## config.mk

```make
export PLATFORM = asap7
export DESIGN_NAME = motor_ramp_ctrl
export DESIGN_NICKNAME = d
export VERILOG_FILES = /design/src/rtl/motor_pkg.sv /design/src/rtl/motor_ramp_ctrl_step_timer.sv /design/src/rtl/motor_ramp_ctrl.sv
export SDC_FILE = /design/constraint.sdc
export NUM_CORES = 1
export LEC_CHECK = 0
export BUFFER_PORTS_ARGS = -buffer_cell BUFx4_ASAP7_75t_R
export CORE_ASPECT_RATIO = 0.5
export CORE_MARGIN = 1
export CORE_UTILIZATION = 35
export CORNER = WC
export DETAILED_ROUTE_END_ITERATION = 16
export GPL_TIMING_DRIVEN = 1
export MAX_ROUTING_LAYER = M5
export PLACE_DENSITY_LB_ADDON = 0.08
export SLEW_MARGIN = 0
export SYNTH_ARGS = -nofsm -noshare
export SYNTH_HDL_FRONTEND = slang
export SYNTH_SLANG_ARGS = --single-unit
```

## constraint.sdc

```tcl
# times in ps, capacitances in fF
create_clock -name clk -period 510 [get_ports clk]
set_clock_uncertainty 10 [all_clocks]
set_input_delay 127.5 -clock clk [delete_from_list [all_inputs] [get_ports clk]]
set_output_delay 127.5 -clock clk [all_outputs]
set_load 10 [all_outputs]
```

## src/rtl/motor_pkg.sv

```systemverilog
// Shared types and the psw encoding for the motor ramp sequencer.
package motor_pkg;

   typedef enum logic [1:0] {
      OFF = 2'd0,
      L25 = 2'd1,
      L50 = 2'd2,
      L75 = 2'd3
   } level_t;

   typedef enum logic [2:0] {
      IDLE      = 3'd0,
      RAMP_UP   = 3'd1,
      RAMP_DOWN = 3'd2,
      DWELL     = 3'd3,
      HOLD      = 3'd4
   } state_t;

   localparam logic [2:0] PSW_OFF = 3'b000;

   // Level 0 is always 000. Forward codes are 001..011.
   // Reverse codes are 100..110. Code 111 is never produced.
   function automatic logic [2:0] psw_encode(input level_t lv, input logic dir);
      logic [2:0] code;
      if (lv == OFF)
         code = PSW_OFF;
      else if (!dir)
         code = {1'b0, lv};
      else
         code = 3'b011 + {1'b0, lv};
      return code;
   endfunction

endpackage

```

## src/rtl/motor_ramp_ctrl_step_timer.sv

```systemverilog
// Loadable down-counter shared by the step and dwell phases.
// The counter stops at zero and never wraps.
module step_timer #(
   parameter int CNT_W = 16
) (
   input  logic             clk,
   input  logic             rst,
   input  logic             load,
   input  logic [CNT_W-1:0] load_val,
   input  logic             dec,
   output logic             zero
);

   logic [CNT_W-1:0] cnt;

   // A load takes priority over a decrement. The count holds once it reaches zero.
   always_ff @(posedge clk) begin
      if (rst)
         cnt <= '0;
      else if (load)
         cnt <= load_val;
      else if (dec && (cnt != '0))
         cnt <= cnt - 1'b1;
   end

   assign zero = (cnt == '0);

endmodule

```

## src/rtl/motor_ramp_ctrl.sv

```systemverilog
// Speed/direction ramp sequencer that drives the psw select input of dc_motor.
// Command handshake: a command transfers on a rising edge where cmd_valid && cmd_ready.
// cmd_ready is registered. It is high only in IDLE or HOLD. An active estop overrides
// any command presented on the same edge, so that command is dropped.
module motor_ramp_ctrl
   import motor_pkg::*;
#(
   parameter int STEP_CYCLES  = 1000,
   parameter int DWELL_CYCLES = 5000,
   parameter int CNT_W        = 16
) (
   input  logic       clk,
   input  logic       rst,
   input  logic       estop,
   input  logic       cmd_valid,
   output logic       cmd_ready,
   input  logic [1:0] cmd_level,
   input  logic       cmd_dir,
   output logic [2:0] psw,
   output logic [1:0] level_cur,
   output logic       dir_cur,
   output logic       at_target,
   output logic [2:0] state_dbg
);

   localparam logic [CNT_W-1:0] STEP_V  = CNT_W'(STEP_CYCLES - 1);
   localparam logic [CNT_W-1:0] DWELL_V = CNT_W'(DWELL_CYCLES - 1);

   state_t           state_q, state_n;
   level_t           level_q, level_n, tl_q, tl_n;
   logic             dir_q, dir_n, td_q, td_n;
   logic             ready_q, at_q;
   logic [2:0]       psw_q;
   logic             tmr_load, tmr_dec, tmr_zero;
   logic [CNT_W-1:0] tmr_val;
   logic             accept;
   level_t           cmd_lv;

   assign accept = cmd_valid && ready_q;
   assign cmd_lv = level_t'(cmd_level);

   step_timer #(.CNT_W(CNT_W)) u_timer (
      .clk      (clk),
      .rst      (rst),
      .load     (tmr_load),
      .load_val (tmr_val),
      .dec      (tmr_dec),
      .zero     (tmr_zero)
   );

   // Next-state logic and timer control. estop overrides every other input.
   always_comb begin
      state_n  = state_q;
      level_n  = level_q;
      dir_n    = dir_q;
      tl_n     = tl_q;
      td_n     = td_q;
      tmr_load = 1'b0;
      tmr_val  = STEP_V;
      tmr_dec  = 1'b0;
      if (estop) begin
         state_n  = DWELL;
         level_n  = OFF;
         tl_n     = OFF;
         td_n     = 1'b0;
         tmr_load = 1'b1;
         tmr_val  = DWELL_V;
      end else begin
         case (state_q)
            IDLE: begin
               if (accept) begin
                  tl_n = cmd_lv;
                  td_n = cmd_dir;
                  if (cmd_lv != OFF) begin
                     state_n  = RAMP_UP;
                     dir_n    = cmd_dir;
                     tmr_load = 1'b1;
                  end
               end
            end
            HOLD: begin
               if (accept) begin
                  tl_n = cmd_lv;
                  td_n = cmd_dir;
                  // A reversal always ramps through zero first.
                  if ((cmd_lv < level_q) || ((cmd_dir != dir_q) && (level_q != OFF))) begin
                     state_n  = RAMP_DOWN;
                     tmr_load = 1'b1;
                  end else if (cmd_lv > level_q) begin
                     state_n  = RAMP_UP;
                     tmr_load = 1'b1;
                  end
               end
            end
            RAMP_UP: begin
               tmr_dec = 1'b1;
               if (tmr_zero) begin
                  level_n = level_t'(level_q + 2'd1);
                  if (level_n == tl_q)
                     state_n = HOLD;
                  else
                     tmr_load = 1'b1;
               end
            end
            RAMP_DOWN: begin
               tmr_dec = 1'b1;
               if (tmr_zero) begin
                  level_n = level_t'(level_q - 2'd1);
                  if (level_n == OFF) begin
                     state_n  = DWELL;
                     tmr_load = 1'b1;
                     tmr_val  = DWELL_V;
                  end else if ((level_n == tl_q) && (td_q == dir_q)) begin
                     state_n = HOLD;
                  end else begin
                     tmr_load = 1'b1;
                  end
               end
            end
            DWELL: begin
               tmr_dec = 1'b1;
               if (tmr_zero) begin
                  if (tl_q == OFF) begin
                     state_n = IDLE;
                  end else begin
                     state_n  = RAMP_UP;
                     dir_n    = td_q;
                     tmr_load = 1'b1;
                  end
               end
            end
            default: begin
               state_n = IDLE;
               level_n = OFF;
            end
         endcase
      end
   end

   // State register. All outputs are registered from next-state values.
   always_ff @(posedge clk) begin
      if (rst) begin
         state_q <= IDLE;
         level_q <= OFF;
         dir_q   <= 1'b0;
         tl_q    <= OFF;
         td_q    <= 1'b0;
         psw_q   <= PSW_OFF;
         ready_q <= 1'b1;
         at_q    <= 1'b1;
      end else begin
         state_q <= state_n;
         level_q <= level_n;
         dir_q   <= dir_n;
         tl_q    <= tl_n;
         td_q    <= td_n;
         psw_q   <= psw_encode(level_n, dir_n);
         ready_q <= (state_n == IDLE) || (state_n == HOLD);
         at_q    <= (level_n == tl_n) && ((dir_n == td_n) || (level_n == OFF));
      end
   end

   assign psw       = psw_q;
   assign level_cur = level_q;
   assign dir_cur   = dir_q;
   assign at_target = at_q;
   assign cmd_ready = ready_q;
   assign state_dbg = state_q;

endmodule
```

## asap7_excerpts/config.mk

```make
# Excerpt of asap7/config.mk
# The design's config.mk overrides what is set with ?=.
export DONT_USE_CELLS          = *x1p*_ASAP7* *xp*_ASAP7*
export DONT_USE_CELLS          += SDF* ICG*
export MIN_ROUTING_LAYER       ?= M2
export MIN_CLK_ROUTING_LAYER   ?= M4
export MAX_ROUTING_LAYER       ?= M7
```

## asap7_excerpts/tech.lef

```lef
# Excerpt of asap7/lef/asap7_tech_1x_201209.lef
LAYER M1
  TYPE ROUTING ;
  DIRECTION VERTICAL ;
  PITCH 0.036 ;
  WIDTH 0.018 ;
END M1
LAYER M2
  TYPE ROUTING ;
  DIRECTION HORIZONTAL ;
  WIDTH 0.018 ;
  PITCH 0.045 0.036 ;
END M2
LAYER M3
  TYPE ROUTING ;
  DIRECTION VERTICAL ;
  PITCH 0.036 ;
  WIDTH 0.018 ;
END M3
LAYER M4
  TYPE ROUTING ;
  DIRECTION HORIZONTAL ;
  PITCH 0.048 ;
  WIDTH 0.024 ;
END M4
LAYER M5
  TYPE ROUTING ;
  DIRECTION VERTICAL ;
  PITCH 0.048 ;
  WIDTH 0.024 ;
END M5
LAYER M6
  TYPE ROUTING ;
  DIRECTION HORIZONTAL ;
  PITCH 0.064 ;
  WIDTH 0.032 ;
END M6
LAYER M7
  TYPE ROUTING ;
  DIRECTION VERTICAL ;
  PITCH 0.064 ;
  WIDTH 0.032 ;
  TYPE ROUTING ;
  DIRECTION VERTICAL ;
END M7
# Excerpt of asap7/lef/asap7sc7p5t_28_R_1x_220121a.lef
SITE asap7sc7p5t
  CLASS CORE ;
  SIZE 0.054 BY 0.270 ;
END asap7sc7p5t
```

## asap7_excerpts/setRC.tcl

```tcl
# Excerpt of asap7/setRC.tcl
# Resistance in kohm and capacitance in fF, per um of wire. Final timing uses extracted values instead.
set_layer_rc -layer M2 -resistance 4.62311E-02 -capacitance 1.84542E-01
set_layer_rc -layer M3 -resistance 3.63251E-02 -capacitance 1.53955E-01
set_layer_rc -layer M4 -resistance 2.03083E-02 -capacitance 1.89434E-01
set_layer_rc -layer M5 -resistance 1.93005E-02 -capacitance 1.71593E-01
set_layer_rc -layer M6 -resistance 1.18619E-02 -capacitance 1.76146E-01
set_layer_rc -layer M7 -resistance 1.25311E-02 -capacitance 1.47030E-01
set_wire_rc -signal -resistance 3.23151E-02 -capacitance 1.73323E-01
set_wire_rc -clock -resistance 5.13971E-02 -capacitance 1.44549E-01
```

## asap7_excerpts/cells.lib

```liberty
/* Excerpt of the cell library that the flow read, with its values unchanged. Cells: for some kinds
   of gate, the type with the most total area after synthesis of the first run. It also covers part
   of the worst setup path after synthesis of the first run. Delay tables are given for some arcs of
   that path, cut to the rows and columns near its slews and loads. Of an arc's conditions, only
   those that set its delay on the path are kept. Units and nominal conditions, the same in each
   file, are given once. Other cells, attributes and tables are omitted. */
/* asap7/lib/NLDM/asap7sc7p5t_AO_RVT_SS_nldm_211120.lib.gz */
library (asap7sc7p5t_AO_RVT_SS_nldm_211120) {
  delay_model : table_lookup;
  capacitive_load_unit (1,ff);
  leakage_power_unit : "1pW";
  time_unit : "1ps";
  voltage_unit : "1V";
  nom_temperature : 100;
  nom_voltage : 0.63;
  operating_conditions (PVT_0P63V_100C) {
    process : 1;
    temperature : 100;
    voltage : 0.63;
  }
  cell (AO21x1_ASAP7_75t_R) {
    area : 0.08748;
    leakage_power () {
      value : 1595.57;
    }
    pin (Y) {
      direction : output;
      function : "(A1 * A2) + (B)";
    }
    pin (A1) {
      direction : input;
      capacitance : 0.514506;
    }
    pin (A2) {
      direction : input;
      capacitance : 0.528252;
    }
    pin (B) {
      direction : input;
      capacitance : 0.529141;
    }
  }
}
/* asap7/lib/NLDM/asap7sc7p5t_INVBUF_RVT_SS_nldm_220122.lib.gz */
library (asap7sc7p5t_INVBUF_RVT_SS_nldm_211120) {
  lu_table_template (delay_template_7x7_x1) {
    variable_1 : input_net_transition;
    variable_2 : total_output_net_capacitance;
  }
  cell (BUFx4f_ASAP7_75t_R) {
    area : 0.11664;
    pin (Y) {
      direction : output;
      function : "A";
      timing () {
        related_pin : "A";
        timing_sense : positive_unate;
        timing_type : combinational;
        cell_fall (delay_template_7x7_x1) {
          index_1 ("40, 80, 160");
          index_2 ("5.76, 11.52");
          values ( \
            "42.9951, 50.8029", \
            "53.7715, 61.8424", \
            "67.9813, 76.5821" \
          );
        }
      }
    }
    pin (A) {
      direction : input;
      capacitance : 0.948612;
    }
  }
  cell (INVx1_ASAP7_75t_R) {
    area : 0.04374;
    pin (Y) {
      direction : output;
      function : "!A";
      timing () {
        related_pin : "A";
        timing_sense : negative_unate;
        timing_type : combinational;
        cell_fall (delay_template_7x7_x1) {
          index_1 ("10, 20, 40, 80");
          index_2 ("2.88, 5.76");
          values ( \
            "20.5114, 34.4091", \
            "24.2587, 38.2193", \
            "31.9242, 45.8725", \
            "44.0278, 61.344" \
          );
        }
      }
    }
    pin (A) {
      direction : input;
      capacitance : 0.578766;
    }
  }
}
/* asap7/lib/NLDM/asap7sc7p5t_OA_RVT_SS_nldm_211120.lib.gz */
library (asap7sc7p5t_OA_RVT_SS_nldm_211120) {
  lu_table_template (delay_template_7x7_x1) {
    variable_1 : input_net_transition;
    variable_2 : total_output_net_capacitance;
  }
  cell (OA21x2_ASAP7_75t_R) {
    area : 0.10206;
    leakage_power () {
      value : 2495.68;
    }
    pin (Y) {
      direction : output;
      function : "(A1 * B) + (A2 * B)";
      timing () {
        related_pin : "A1";
        timing_sense : positive_unate;
        timing_type : combinational;
        cell_rise (delay_template_7x7_x1) {
          index_1 ("10, 20");
          index_2 ("2.88, 5.76");
          values ( \
            "37.5386, 47.669", \
            "40.9632, 51.1013" \
          );
        }
      }
    }
    pin (A1) {
      direction : input;
      capacitance : 0.513005;
    }
    pin (A2) {
      direction : input;
      capacitance : 0.542924;
    }
    pin (B) {
      direction : input;
      capacitance : 0.531608;
    }
  }
  cell (OA221x2_ASAP7_75t_R) {
    area : 0.23328;
    pin (Y) {
      direction : output;
      function : "(A1 * B1 * C) + (A1 * B2 * C) + (A2 * B1 * C) + (A2 * B2 * C)";
      timing () {
        related_pin : "C";
        timing_sense : positive_unate;
        timing_type : combinational;
        when : "(A1 * !A2 * B1 * !B2)";
        cell_rise (delay_template_7x7_x1) {
          index_1 ("10, 20");
          index_2 ("1.44, 2.88");
          values ( \
            "31.6263, 37.493", \
            "34.755, 40.6002" \
          );
        }
      }
    }
    pin (A1) {
      direction : input;
      capacitance : 0.803396;
    }
    pin (A2) {
      direction : input;
      capacitance : 0.862698;
    }
    pin (B1) {
      direction : input;
      capacitance : 0.78509;
    }
    pin (B2) {
      direction : input;
      capacitance : 0.84716;
    }
    pin (C) {
      direction : input;
      capacitance : 0.839372;
    }
  }
}
/* asap7/lib/NLDM/asap7sc7p5t_SEQ_RVT_SS_nldm_220123.lib */
library (asap7sc7p5t_SEQ_RVT_SS_nldm_220123) {
  lu_table_template (delay_template_7x7) {
    variable_1 : input_net_transition;
    variable_2 : total_output_net_capacitance;
  }
  cell (DFFHQNx1_ASAP7_75t_R) {
    area : 0.2916;
    leakage_power () {
      value : 3148.24;
    }
    pin (QN) {
      direction : output;
      function : "IQN";
      timing () {
        related_pin : "CLK";
        timing_sense : non_unate;
        timing_type : rising_edge;
        cell_fall (delay_template_7x7) {
          index_1 ("5, 10, 20");
          index_2 ("2.88, 5.76");
          values ( \
            "90.3294, 109.369", \
            "92.1511, 111.196", \
            "95.7604, 114.813" \
          );
        }
      }
    }
    pin (CLK) {
      direction : input;
      capacitance : 0.446638;
    }
    pin (D) {
      direction : input;
      capacitance : 0.524726;
    }
    ff (IQN,IQNN) {
      clocked_on : "CLK";
      next_state : "!D";
    }
  }
}
/* asap7/lib/NLDM/asap7sc7p5t_SIMPLE_RVT_SS_nldm_211120.lib.gz */
library (asap7sc7p5t_SIMPLE_RVT_SS_nldm_211120) {
  lu_table_template (delay_template_7x7_x1) {
    variable_1 : input_net_transition;
    variable_2 : total_output_net_capacitance;
  }
  cell (NAND2x1_ASAP7_75t_R) {
    area : 0.08748;
    leakage_power () {
      value : 1019.9;
    }
    pin (Y) {
      direction : output;
      function : "(!A) + (!B)";
    }
    pin (A) {
      direction : input;
      capacitance : 0.924899;
    }
    pin (B) {
      direction : input;
      capacitance : 0.924444;
    }
  }
  cell (NOR2x1_ASAP7_75t_R) {
    area : 0.08748;
    leakage_power () {
      value : 1352.53;
    }
    pin (Y) {
      direction : output;
      function : "(!A * !B)";
    }
    pin (A) {
      direction : input;
      capacitance : 0.940205;
    }
    pin (B) {
      direction : input;
      capacitance : 0.955654;
    }
  }
  cell (OR4x1_ASAP7_75t_R) {
    area : 0.10206;
    pin (Y) {
      direction : output;
      function : "(A) + (B) + (C) + (D)";
      timing () {
        related_pin : "C";
        timing_sense : positive_unate;
        timing_type : combinational;
        cell_fall (delay_template_7x7_x1) {
          index_1 ("20, 40, 80");
          index_2 ("0.72, 1.44");
          values ( \
            "58.7006, 65.0076", \
            "62.1578, 68.4598", \
            "68.5641, 74.97" \
          );
        }
      }
    }
    pin (A) {
      direction : input;
      capacitance : 0.553988;
    }
    pin (B) {
      direction : input;
      capacitance : 0.50988;
    }
    pin (C) {
      direction : input;
      capacitance : 0.505853;
    }
    pin (D) {
      direction : input;
      capacitance : 0.524946;
    }
  }
}
```

; Word-level counts from Yosys, hierarchy flattened
; Cells that the tools add are included.
[totals]
output_inout_bits = 11
regBits = 30
word_cells = 104
in_bits = 7
[op_classes]
n_reduce_logical = 23
eq_ne = 11
n_mux = 53
n_bitwise = 1
n_lt_le_gt_ge = 2
add_sub_neg = 4
[op_table]
columns = op, n
row1 = 13-bit 2-to-1 mux, 4
row2 = 3-bit 2-to-1 mux, 12
row3 = 16-bit 2-to-1 mux, 2
row4 = 1-bit 2-to-1 mux, 24
row5 = 16-bit zero test, 1
row6 = 16-bit nonzero test, 1
row7 = 16-bit by 1-bit subtractor with 16-bit output (second input constant), 1
row8 = 3-bit one-hot mux with 5 select lines, 1
row9 = 2-bit 2-to-1 mux, 7
row10 = 3-bit OR reduction, 3
row11 = 2-bit == test, 3
row12 = 3-bit by 2-bit == test with 1-bit output (second input constant), 2
row13 = 3-bit == test (second input constant), 2
row14 = 2-bit zero test, 3
row15 = 3-bit zero test, 2
row16 = 2-bit one-hot mux with 3 select lines, 1
row17 = 2-bit nonzero test, 3
row18 = 1-bit logical AND, 5
row19 = 1-bit one-hot mux with 5 select lines, 1
row20 = 2-bit OR reduction, 2
row21 = 2-bit by 2-bit adder with 3-bit output (first input constant), 1
row22 = 3-bit by 1-bit == test with 1-bit output (second input constant), 1
row23 = 1-bit logical OR, 3
row24 = 2-bit by 1-bit adder with 2-bit output (second input constant), 1
row25 = 7 further kinds, 8

; Depth between registers and ports, before layout
; Gate-level depths: netlist of the first run.
[logic_depth]
word_depth = 10
ltp_mapped = 11
ltp_nobuf = 8

; By module
; From an unflattened synthesis of the first run, not the netlist that was laid out.
[unflattened]
cells_unflattened = 302
hier_area_um2 = 35.138
[by_module_without_submodules]
columns = module, area_each_um2, cells_per_inst, seq_area_each_um2, instances
row1 = motor_ramp_ctrl, 17.846, 157, 4.082, 1
row2 = step_timer, 17.292, 145, 4.666, 1

; Least setup slack after synthesis of the first run
; No wires, ideal clock.
[synth_timing]
path_type = reg-to-reg
startpoint = register level_q[1] (netlist: level_cur[1])
endpoint = register u_timer.cnt[8]
setup_slack_ps = -85.3
n_path_buf = 2
setup_ps = 7.9
required_ps = 492.1
arrival_time_ps = 577.3
stages_incl_launch_ff = 11
period_less_slack_ps = 595.3
cell_sequence = DFFHQNx1 BUFx4f INVx1 OR5x1 OA21x2 OA221x2 OA21x2 INVx1 OR4x1 OA211x2 BUFx6f
[synth_between]
elab_chain_cells = 9
elab_cells_between_ends = 23
classes_between = add/sub: 2 / order compare: 2 / eq/ne: 2 / mux: 11 / reduce/logical: 6
[synth_lines]
columns = element, line
row1 = from (decl), motor_ramp_ctrl.sv:30  ; level_t level_q, level_n, tl_q, tl_n;
row2 = from (signal assigned), motor_ramp_ctrl.sv:153  ; level_q <= level_n;
row3 = 2-bit by 1-bit subtractor with 2-bit output, motor_ramp_ctrl.sv:108  ; level_n = level_t'(level_q - 2'd1);
row4 = 2-bit == test, motor_ramp_ctrl.sv:113  ; end else if ((level_n == tl_q) && (td_q == dir_q)) begin
row5 = 1-bit logical AND, motor_ramp_ctrl.sv:113
row6 = 1-bit 2-to-1 mux, motor_ramp_ctrl.sv:113
row7 = 1-bit 2-to-1 mux, motor_ramp_ctrl.sv:109  ; if (level_n == OFF) begin
row8 = 1-bit 2-to-1 mux, motor_ramp_ctrl.sv:107  ; if (tmr_zero) begin
row9 = 1-bit one-hot mux with 5 select lines (*), motor_ramp_ctrl.sv:69  ; case (state_q)
row10 = 1-bit 2-to-1 mux (*), motor_ramp_ctrl.sv:61  ; if (estop) begin
row11 = 16-bit 2-to-1 mux / 2-bit nonzero test (equally long branches), --
row12 = to (signal assigned), motor_ramp_ctrl_step_timer.sv:21  ; cnt <= load_val;
row13 = to (signal assigned), motor_ramp_ctrl_step_timer.sv:23  ; cnt <= cnt - 1'b1;
row14 = to (decl), motor_ramp_ctrl_step_timer.sv:14  ; logic [CNT_W-1:0] cnt;
; Mark *: on every way between the ends. The rest lies on a longest branch, timed or not.
; A chain may end at the register's enable or synchronous reset.

; Worst setup path in the final report of the first run
[layout_timing]
startpoint = register level_q[1] (netlist: level_cur[1])
endpoint = register u_timer.cnt[2]
; The elaborated chain is that of the path after synthesis.

; Cells and area after synthesis of the first run, for the excerpt's cell types
[synth_cells_by_type]
columns = cell, n, area_um2
row1 = DFFHQNx1, 30, 8.748
row2 = NOR2x1, 20, 1.750
row3 = AO21x1, 19, 1.662
row4 = OA21x2, 16, 1.633
row5 = NAND2x1, 15, 1.312
row6 = INVx1, 23, 1.006
row7 = OR4x1, 8, 0.816
row8 = BUFx4f, 2, 0.233
row9 = OA221x2, 1, 0.233
row10 = types not in the excerpt (26), 115, 13.049
row11 = total, 249, 30.443

; Slew, load and delay along the worst setup path after synthesis of the first run
; No wires, ideal clock.
[synth_path_start]
path_type = reg-to-reg
launch_clock_arrival_ps = 0.0
[synth_arcs]
columns = cell, pins, edge_in_out, in_slew_ps, fanout, load_cap_fF, cell_delay_ps
row1 = DFFHQNx1, CLK->QN, rise->fall, 0.0, 4, 3.64, 93.5
row2 = BUFx4f, A->Y, fall->fall, 62.0, 10, 5.95, 49.2
row3 = INVx1, A->Y, fall->rise, 23.7, 3, 11.35, 84.8
row4 = OR5x1, D->Y, rise->rise, 163.8, 1, 0.53, 65.8
row5 = OA21x2, B->Y, rise->rise, 19.9, 1, 0.84, 32.8
row6 = OA221x2, C->Y, rise->rise, 15.2, 1, 0.51, 29.5
row7 = OA21x2, A1->Y, rise->rise, 12.8, 6, 3.49, 40.7
row8 = INVx1, A->Y, rise->fall, 33.1, 9, 4.57, 37.5
row9 = OR4x1, C->Y, fall->fall, 50.3, 1, 0.36, 60.6
row10 = OA211x2, B->Y, fall->fall, 19.5, 1, 1.12, 56.0
row11 = BUFx6f, A->Y, fall->fall, 22.9, 1, 0.52, 27.0
[synth_capture]
arrival_time_ps = 577.3
required_ps = 492.1
setup_slack_ps = -85.3

==> metrics.md, run 1 <==
| Metric | Value |
|---|---|
| Status | `finished, violations left` |
| Failing checks | `setup timing` |
| Number of diodes | `0` |
| Endpoint type of the worst setup path | `register` |
| Worst path required time | `around 580 ps` |
| Worst path bufs/invs | `2` |
| Hold/Removal Path Class | `input pin to register` |
| CP top delay family | `compound AO/OA/AOI/OAI gates` |
| Netlist cell types | `35` |
| Max-cap violations | `0` |
| Vias in the first global route | `~2200` |
| Syn avg cell area | `approximately 0.12 um^2` |
| Minimum clock period | `about 520 ps` |
| Commonest cells post-synth | `DFFHQNx1, INVx1, NOR2x1` |
| CTS Buffer Depth | `2` |
| CP startpoint kind | `register` |
| Worst setup margin | `-10.7 ps` |
| Hold Vio Cnt, Final | `0` |
| Worst reg2reg path startpoint | `level_cur[1]$_SDFF_PP0_` |
| DP HPWL | `approximately 520 um` |
| Cells after DPL | `around 360` |
| Gate power share | `just over 30%` |
| Sw power | `roughly 48 uW` |
| Layout overhead on the synthesized area | `31.9%` |
| Leakage | `slightly below 600 nW` |
| Final hold slack | `roughly 83 ps` |
| Synth area leader | `DFFHQNx1` |
| Initial Util | `roughly 36%` |
| Final setup violation count | `7` |
| Syn nets | `256` |
| Most instantiated library cell after synthesis | `DFFHQNx1` |
| Synth area leaders | `DFFHQNx1, NOR2x1, AO21x1` |
| M4 GRT Util | `between 2 and 2.5%` |
| Tightest Pin Transition | `114 ps` |
| 1st-iter DRT viols | `between 50 and 60` |
| Root buffer cell | `BUFx4` |
| Total GRT Usage | `under 10%` |
| WS Path Type | `register to register` |
| Top_reg_cell synth | `DFFHQNx1` |
| Multi-input logic area | `roughly 20 um^2` |
| Hold_sp | `rst` |
| Fin cells | `380` |
| Total die area | `approximately 130 um^2` |
| Max Fclk | `between 1.5 and 2 GHz` |
| Data arrival, critical path | `around 590 ps` |
| Critical path, cell by cell | `BUFx6f > XNOR2x2 > AND3x1 > AO21x1 > AO21x1 > AND4x2 > BUFx6f > AO21x1 > XNOR2x2 > OA21x2` |
| CTS tree | `done` |
| Worst slack, placed | `-64.1 ps` |
| Routed vias/inst | `6.51` |
| Final total power | `around 170 uW` |
| Global-route wire length before repair | `1070 um` |
| Grt M3 use | `a little under an eighth` |
| FF+latch count, synth | `30` |
| Nets | `about 340` |
| R2R depth | `10` |
| Part of the power in the clock network | `about 34%` |
| Global route overflow | `0` |
| Sequential share of the synthesized area | `around 29%` |
| GP Congestion | `about 0.57` |
| Count of final max-slew check failures | `0` |
| H-tree level count | `2` |
| Sw Share | `about 28%` |
| Unrepaired setup endpoints after global routing | `true` |
| Crit-path most repeated cell | `AO21x1` |
| Slew headroom | `about 64%` |
| Share of the synthesized area in the top cell type | `~29%` |
| CP max stage cell | `DFFHQNx1` |
| Ys Warns | `1` |
| VDD IR max | `around 0.0016 V` |
| CTS buffer count | `5` |
| Crit-path max FO | `5` |
| R2R Setup Slk | `-11 ps` |
| DRC viols | `0` |
| # fillers | `about 440` |
| Layout cell share with drive strength beyond 1 | `approximately 52%` |
| Sequential cell area | `between 8 and 9 um^2` |
| DR vias | `between 2000 and 2500` |
| Num ports | `18` |
| Core Region | `around 85 um^2` |
| Power Dens Cells | `roughly 4300 mW/mm^2` |
| Final core utilization | `47.2%` |
| Power share of the sequential group | `a little over a third` |
| Largest net degree at the start of global routing | `14` |
| DRT Pass-1 Iters | `4` |
| M2 usage | `between 10% and 20%` |
| Hold endpoint | `state_dbg[0]$_SDFF_PP0_` |
| Final WL | `681 um` |
| Hold path cells | `2` |
| Cell-internal power | `125 uW` |
| Period utilization | `102%` |
| Syn Inst Count | `roughly 250` |
| CTS Sinks | `30` |
| Post-CTS Hold Fix Bufs | `0` |
| CP max stage delay | `between 80 and 90 ps` |
| Port bufs | `17` |
| Die height | `8.60 um` |
| Grt peak-use layer | `M2` |
| Post-route antenna net violation count | `0` |
| Clk slew on worst S/H paths | `around 32 ps` |
| Crit Reg-Reg Endpoint | `u_timer.cnt[2]$_SDFFE_PP0P_` |
| Die extent in x | `15.2 um` |
| Worst skew pair latency | `roughly 80 ps` |
| Post-Syn Area | `slightly above 30 um^2` |
| Avg WL per Cell | `around 1.8 um` |
| Row cnt | `24` |
| Async SR Flop Fraction | `0%` |
==> metrics by stage <==
step           setup TNS, ps  cell area, um^2
3_5_place_dp            -827             36.8
4_1_cts                -20.7             39.3
2_1_floorplan          -89.5             31.0
3_3_place_gp            -845             36.8
5_1_grt                 -153             40.2
6_report               -37.2             40.2
==> per-layer routing <==
metal  wire length (um)  vias up
M3                  306      106
M5                   12        0
M7                    0        -
M4                   48       19
M6                    0        0
M1                    -     1031
M2                  313     1316
==> state kept, by name (all words and copies together) (netlist names) <==
name and flops:
state_dbg 3, level_cur 2, u_timer.cnt 16, at_target 1, dir_cur 1, td_q 1, tl_q 2, psw 3
cmd_ready 1
==> power by group through the flow <==
stage                     registers, mW  logic, mW  clock network [mW]
after floorplan                  0.0638     0.0387                   0
after global placement           0.0636     0.0492                   0
after detailed placement         0.0636     0.0494                   0
after CTS                        0.0615     0.0513              0.0604
after global routing             0.0616     0.0553              0.0623
final                            0.0615     0.0529              0.0594
==> logic make-up after synthesis <==
logic type | Yosys count | synth area share [%]
flops | 30 | 28.7
compound gates | 58 | 21.1
simple gates | 108 | 35.4
buf+inv | 41 | 8.43
xor+xnor | 12 | 6.32
==> final cells by class <==
cell class,instances,share of cell area (%)
Multi-Input combinational cell,178,48.6
Sequential cell,30,21.8
Timing Repair Buffer,91,19.9
Tap cell,48,3.48
Clock buffer,8,3.16
Inverter,25,3.05
==> how the worst max path moves through the flow <==
stage / startpoint / cells past startpoint / slack (ps) / endpoint
after global placement: cmd_dir / 10 / -66 / u_timer.cnt[8]$_SDFFE_PP0P_
after CTS: level_cur[1]$_SDFF_PP0_ / 10 / -12 / u_timer.cnt[2]$_SDFFE_PP0P_
after floorplan: u_timer.cnt[10]$_SDFFE_PP0P_ / 10 / -40 / u_timer.cnt[8]$_SDFFE_PP0P_
after global routing: level_cur[1]$_SDFF_PP0_ / 10 / -22 / u_timer.cnt[2]$_SDFFE_PP0P_
after detailed placement: cmd_dir / 10 / -64 / u_timer.cnt[8]$_SDFFE_PP0P_
final: level_cur[1]$_SDFF_PP0_ / 10 / -11 / u_timer.cnt[2]$_SDFFE_PP0P_
==> timing repair <==
action,in CTS,in global routing
gates resized for setup,12,8
pin swaps,15,20
setup buffers,11,7
setup endpoints to repair,16,16
==> placed cells by master, fill, tap and decap left out, types with 6 or more instances in the layout <==
| master | n |
|---|---|
| AO21x1 | 19 |
| XOR2x2 | 6 |
| AND2x2 | 11 |
| OA211x2 | 6 |
| NOR2x1 | 19 |
| BUFx3 | 9 |
| BUFx4 | 22 |
| AOI21x1 | 6 |
| AND4x2 | 7 |
| BUFx2 | 55 |
| DFFHQNx1 | 30 |
| INVx1 | 20 |
| XNOR2x2 | 6 |
| AND3x1 | 10 |
| OR4x1 | 8 |
| OR3x1 | 8 |
| NAND2x1 | 13 |
| BUFx6f | 10 |
| OA21x2 | 16 |
Note: power is estimated with default switching activity, not from simulation.
==> run 2, diff against run 1 <==
--- a/config.mk
+++ b/config.mk
@@ -13,4 +13,5 @@
 export DETAILED_ROUTE_END_ITERATION = 16
 export GPL_TIMING_DRIVEN = 1
+export HOLD_SLACK_MARGIN = 12.0
 export MAX_ROUTING_LAYER = M5
 export PLACE_DENSITY_LB_ADDON = 0.08
==> constraint.sdc (replaced) <==
# times in ps, capacitances in fF
create_clock -name clk -period 510 [get_ports clk]
set_clock_uncertainty 10 [all_clocks]
set_input_delay 51 -clock clk [delete_from_list [all_inputs] [get_ports clk]]
set_output_delay 51 -clock clk [all_outputs]
set_load 10 [all_outputs]
==> run 2 against run 1 <==
  * Via count up 1.5%
  * Wire length up 2.2%
  * Largest cell class unchanged
  * Non-clock buffer count down 13
  * Utilization down 1.4 points
  * Hold slack worse by 52 ps
  * The flow still finishes with violations (setup timing)
  * Combinational power down 1%
  * Sequential share of layout area up 0.67 points
  * Global-route usage up 0.22 points
  * Flip-flop and latch count unchanged
  * Register-to-register slack worse by 6 ps
==> metrics.md, run 2 (synthesis results as in run 1) <==
| Metric | Value |
|---|---|
| Critical path, cell by cell | `XNOR2x2 > AND3x1 > AO21x2 > AO21x1 > AND4x2 > BUFx6f > AO21x1 > XNOR2x2 > OA21x2` |
| Initial Util | `a little over a third` |
| Number of diodes | `0` |
| Count of final max-slew check failures | `0` |
| Hold/Removal Path Class | `input pin to register` |
| Largest net degree at the start of global routing | `14` |
| Root buffer cell | `BUFx4` |
| Crit-path max FO | `5` |
| CTS Sinks | `30` |
| Worst skew pair latency | `between 70 and 80 ps` |
| Layout cell share with drive strength beyond 1 | `~50%` |
| Port bufs | `17` |
| Power Dens Cells | `around 4000 mW/mm^2` |
| Vias in the first global route | `around 2300` |
| Unrepaired setup endpoints after global routing | `true` |
| Num ports | `18` |
| CP max stage delay | `around 110 ps` |
| Endpoint type of the worst setup path | `register` |
| Cells after DPL | `about 350` |
| CTS Buffer Depth | `2` |
| DR vias | `around 2500` |
| Global route overflow | `0` |
| CTS buffer count | `5` |
| DRT Pass-1 Iters | `3` |
| Failing checks | `setup timing` |
| Nets | `between 300 and 400` |
| Clk slew on worst S/H paths | `30 ps` |
| Final setup violation count | `14` |
| Die extent in x | `15.2 um` |
| WS Path Type | `register to register` |
| Max reg flops | `16` |
| Die height | `about 8.6 um` |
| Layout overhead on the synthesized area | `28.0%` |
| Slew headroom | `64.1%` |
| DRC viols | `0` |
| Core Region | `roughly 85 um^2` |
| Avg WL per Cell | `1.89 um` |
| Data arrival, critical path | `~590 ps` |
| Row cnt | `24` |
| Period utilization | `103%` |
| Worst setup margin | `-17.0 ps` |
| CP max stage cell | `DFFHQNx1` |
| Tightest Pin Transition | `115 ps` |
| Max Fclk | `between 1.5 and 2 GHz` |
| Worst path required time | `between 500 and 600 ps` |
| Total GRT Usage | `under 10%` |
| Routed vias/inst | `6.82` |
| Hold Vio Cnt, Final | `0` |
| Total die area | `about 130 um^2` |
| Most frequent cells in the layout | `BUFx2, DFFHQNx1, BUFx4` |
| CP startpoint kind | `register` |
| Global-route wire length before repair | `~1100 um` |
| Post-route antenna net violation count | `0` |
| Most common cell after layout, fill and taps aside | `BUFx2` |
| Minimum clock period | `about 530 ps` |
| 1st-iter DRT viols | `51` |
| # fillers | `between 400 and 500` |
| Leakage | `551 nW` |
| CTS tree | `done` |
| H-tree level count | `2` |
| Status | `finished, violations left` |
| VDD IR max | `0.000880 V` |
| Max-cap violations | `0` |
| DP HPWL | `around 530 um` |
| GP Congestion | `slightly below 0.6` |
| Fin cells | `about 370` |
| Largest Register | `u_timer.cnt` |
| Final WL | `696 um` |
| Final hold slack | `31.2 ps` |
## run 2: path summary, 6_finish.rpt
kind                                startpoint                            to  slack, ps  depth (start not counted)
setup / recovery       level_cur[1]$_SDFF_PP0_   u_timer.cnt[2]$_SDFFE_PP0P_        -17                          9
hold / removal                             rst       state_dbg[0]$_SDFF_PP0_         31                          3
setup reg to reg       level_cur[1]$_SDFF_PP0_   u_timer.cnt[2]$_SDFFE_PP0P_        -17                          9
hold reg to reg   u_timer.cnt[15]$_SDFFE_PP0P_  u_timer.cnt[15]$_SDFFE_PP0P_         98                          2
## run 2: routing by layer
metal	GRT usage, %	vias to the layer above	wire [um]	part of all wire (%)
M6	-	0	0	0
M4	2.51	18	46	6.6
M1	-	1010	-	-
M3	12.4	108	319	46
M7	-	-	0	0
M5	1.50	0	14	2.0
M2	15.8	1374	315	45
## run 2: what timing repair did
action                     4_1_cts  5_1_grt
hold buffers                     1        0
hold endpoints to repair         6        0
pin swaps                       20       19
gates resized for setup         22        7
setup endpoints to repair       16       18
setup buffers                    5        4
gates cloned                     1        0
## run 2: power breakdown
part / internal, mW / switching, mW
combinational: 0.0271 / 0.0247
sequential: 0.0589 / 0.00236
clock: 0.0245 / 0.0195
## run 2: layout make-up
class	instances	area, um^2	area share [%]
tap	48	1.40	3.59
multi-input combinational	179	19.7	50.5
timing repair buffer	78	7.01	18.0
clock buffer	8	0.904	2.32
sequential	30	8.75	22.4
inverter	25	1.22	3.14
## run 2: critical path, delay by kind of cell (launching register included)
family | cells | cell delay, ps
AO/OA/AOI/OAI | 4 | 132
XOR/XNOR | 2 | 124
buffers and inverters | 1 | 35
flip-flops | 1 | 113
AND/OR/NAND/NOR | 2 | 108
## run 2: per-stage QoR
step	cell area [um^2]	total power, mW	setup TNS [ps]	setup WS [ps]	utilization, %
after floorplan	31.0	0.103	-89.5	-40.0	-
after global placement	36.2	0.112	-322	-28.8	42.6
after detailed placement	36.2	0.112	-421	-37.2	42.6
after CTS	38.4	0.157	-147	-25.0	45.2
after global routing	39.0	0.162	-284	-25.7	45.8
final	39.0	0.158	-119	-17.0	45.8
==> run 3, diff against run 2 <==
- clock period: 510 -> 487 ps (I/O delays scaled with it)
==> run 3 against run 2 <==
  * The run still ends with setup timing unresolved
  * Combinational power rose by 15%
  * Die area is the same
  * Global-route usage decreased by 0.14 points
  * Power increased by 3.1%
  * Critical path depth is 1 higher
  * Maximum frequency up 1.5%
  * Clock power decreased by 12%
  * Final cell count rose by 4.6%
  * Highest routed layer unchanged
==> metrics.md, run 3 (synthesis results as in run 1) <==
| Metric | Value |
|---|---|
| DP HPWL | `a little over 500 um` |
| Port bufs | `17` |
| Power Dens Cells | `between 4000 and 5000 mW/mm^2` |
| CP max stage cell | `DFFHQNx1` |
| Global-route wire length before repair | `1100 um` |
| Final WL | `roughly 680 um` |
| R2R depth | `10` |
| Largest Register | `u_timer.cnt` |
| Die extent in x | `~15 um` |
| Final setup violation count | `16` |
| Core Region | `approximately 85 um^2` |
| Layout cell share with drive strength beyond 1 | `~55%` |
| 1st-iter DRT viols | `30` |
| Tightest Pin Transition | `about 120 ps` |
| Cells after DPL | `362` |
| Stages on the worst setup path | `10` |
| Hold path cells | `3` |
| Unrepaired setup endpoints after global routing | `true` |
| Die height | `roughly 8.6 um` |
| Endpoint type of the worst setup path | `register` |
| H-tree level count | `2` |
| Most common cell after layout, fill and taps aside | `BUFx2` |
| Num ports | `18` |
| M3 WL | `around 320 um` |
| CP max stage delay | `between 80 and 90 ps` |
| Leakage | `between 500 and 600 nW` |
| Status | `finished, violations left` |
| Crit-path max FO | `5` |
| CTS Sinks | `30` |
| Worst path bufs/invs | `2` |
| Slew headroom | `roughly 62%` |
| Clk slew on worst S/H paths | `~33 ps` |
| Number of diodes | `0` |
| Layout overhead on the synthesized area | `32.9%` |
| Data arrival, critical path | `588 ps` |
| Root buffer cell | `BUFx4` |
| Hold/Removal Path Class | `input pin to register` |
| Worst skew pair latency | `between 70 and 80 ps` |
| GP Congestion | `about 0.56` |
| Global route overflow | `0` |
| Worst setup margin | `-32.5 ps` |
| Period utilization | `107%` |
| M4 routed WL | `just under 40 um` |
| Total die area | `131 um^2` |
| CP startpoint kind | `register` |
| Most frequent cells in the layout | `BUFx2, DFFHQNx1, BUFx4` |
| Count of final max-slew check failures | `0` |
| CTS Buffer Depth | `2` |
| DR vias | `2492` |
| CP top delay family | `simple AND/OR/NAND/NOR gates` |
| Fin cells | `around 390` |
| Critical path, cell by cell | `BUFx6f > XNOR2x2 > AND3x1 > OA21x2 > OR2x2 > AND4x2 > BUFx6f > AO21x1 > XNOR2x2 > OA21x2` |
| Avg WL per Cell | `1.77 um` |
| Total GRT Usage | `under 10%` |
| CTS tree | `done` |
| Vias in the first global route | `roughly 2400` |
| Largest net degree at the start of global routing | `14` |
| Nets | `~340` |
| DRT Pass-1 Iters | `2` |
| WS Path Type | `register to register` |
| TNS Setup | `-298 ps` |
| Max Fclk | `approximately 1.9 GHz` |
| Max reg flops | `16` |
| Initial Util | `approximately 36%` |
| Post-route antenna net violation count | `0` |
| Row cnt | `24` |
| Routed vias/inst | `6.47` |
| DRC viols | `0` |
| CTS buffer count | `5` |
| VDD IR max | `approximately 0.0011 V` |
| M2 WL | `approximately 310 um` |
| Failing checks | `setup timing` |
| Hold Vio Cnt, Final | `0` |
| # fillers | `about 500` |
| Worst path required time | `about 560 ps` |
| Minimum clock period | `just over 500 ps` |
| Max-cap violations | `0` |
## run 3: cell types whose count changed in the layout (fill, tap and decap cells not counted), sizes merged
cell,previous run,this run
INV,25,26
AND4,13,12
BUF,86,103
## run 3: path summary, 6_finish.rpt
| kind | endpoint | start | slack [ps] |
|---|---|---|---|
| setup / recovery | u_timer.cnt[2]$_SDFFE_PP0P_ | level_cur[1]$_SDFF_PP0_ | -32 |
| hold / removal | state_dbg[0]$_SDFF_PP0_ | rst | 25 |
| setup reg to reg | u_timer.cnt[2]$_SDFFE_PP0P_ | level_cur[1]$_SDFF_PP0_ | -32 |
| hold reg to reg | u_timer.cnt[15]$_SDFFE_PP0P_ | u_timer.cnt[15]$_SDFFE_PP0P_ | 91 |
## run 3: what timing repair did
action                                 CTS  global route
pin swaps                               10            11
setup buffers                           11             4
resized for setup                       10            12
setup endpoints to repair               20            18
endpoints found under the hold margin    6             0
hold buffers                             1             0
## run 3: cell type report
class	count	area (um^2)	share of cell area, %
clock buffer	6	0.627	1.55
sequential	30	8.75	21.6
timing repair buffer	97	8.54	21.1
tap	48	1.40	3.46
multi-input combinational	178	19.8	48.9
clock inverter	1	0.0729	0.180
inverter	25	1.28	3.17
## run 3: power by group
part	switching [mW]	total [mW]	internal, mW
registers	0.00198	0.0638	0.0617
clock network	0.0208	0.0389	0.0181
logic	0.0277	0.0598	0.0316
total	0.0505	0.162	0.111
## run 3: worst min-delay path: cells and delay by family
| kind | cells | cell delay [ps] |
|---|---|---|
| AOI/OAI and AO/OA | 1 | 19 |
| buffers and inverters | 2 | 69 |
## run 3: per-layer routing
layer / global-route usage [%] / part of all wire (%)
M5: 1.40 / 1.9
M2: 15.4 / 45
M6: - / 0
M3: 12.6 / 47
M7: - / 0
M4: 2.35 / 5.7
## run 3: per-stage QoR
stage	hold WS [ps]	area, um^2	total power [mW]	util, %	setup slack (ps)
4_1_cts	22.8	39.8	0.162	46.8	-31.8
6_report	25.1	40.4	0.162	47.6	-32.5
2_1_floorplan	43.4	31.3	0.108	-	-63.0
3_5_place_dp	90.1	37.8	0.121	44.5	-54.1
5_1_grt	25.1	40.4	0.168	47.6	-41.4
3_3_place_gp	90.4	37.8	0.121	44.5	-47.8
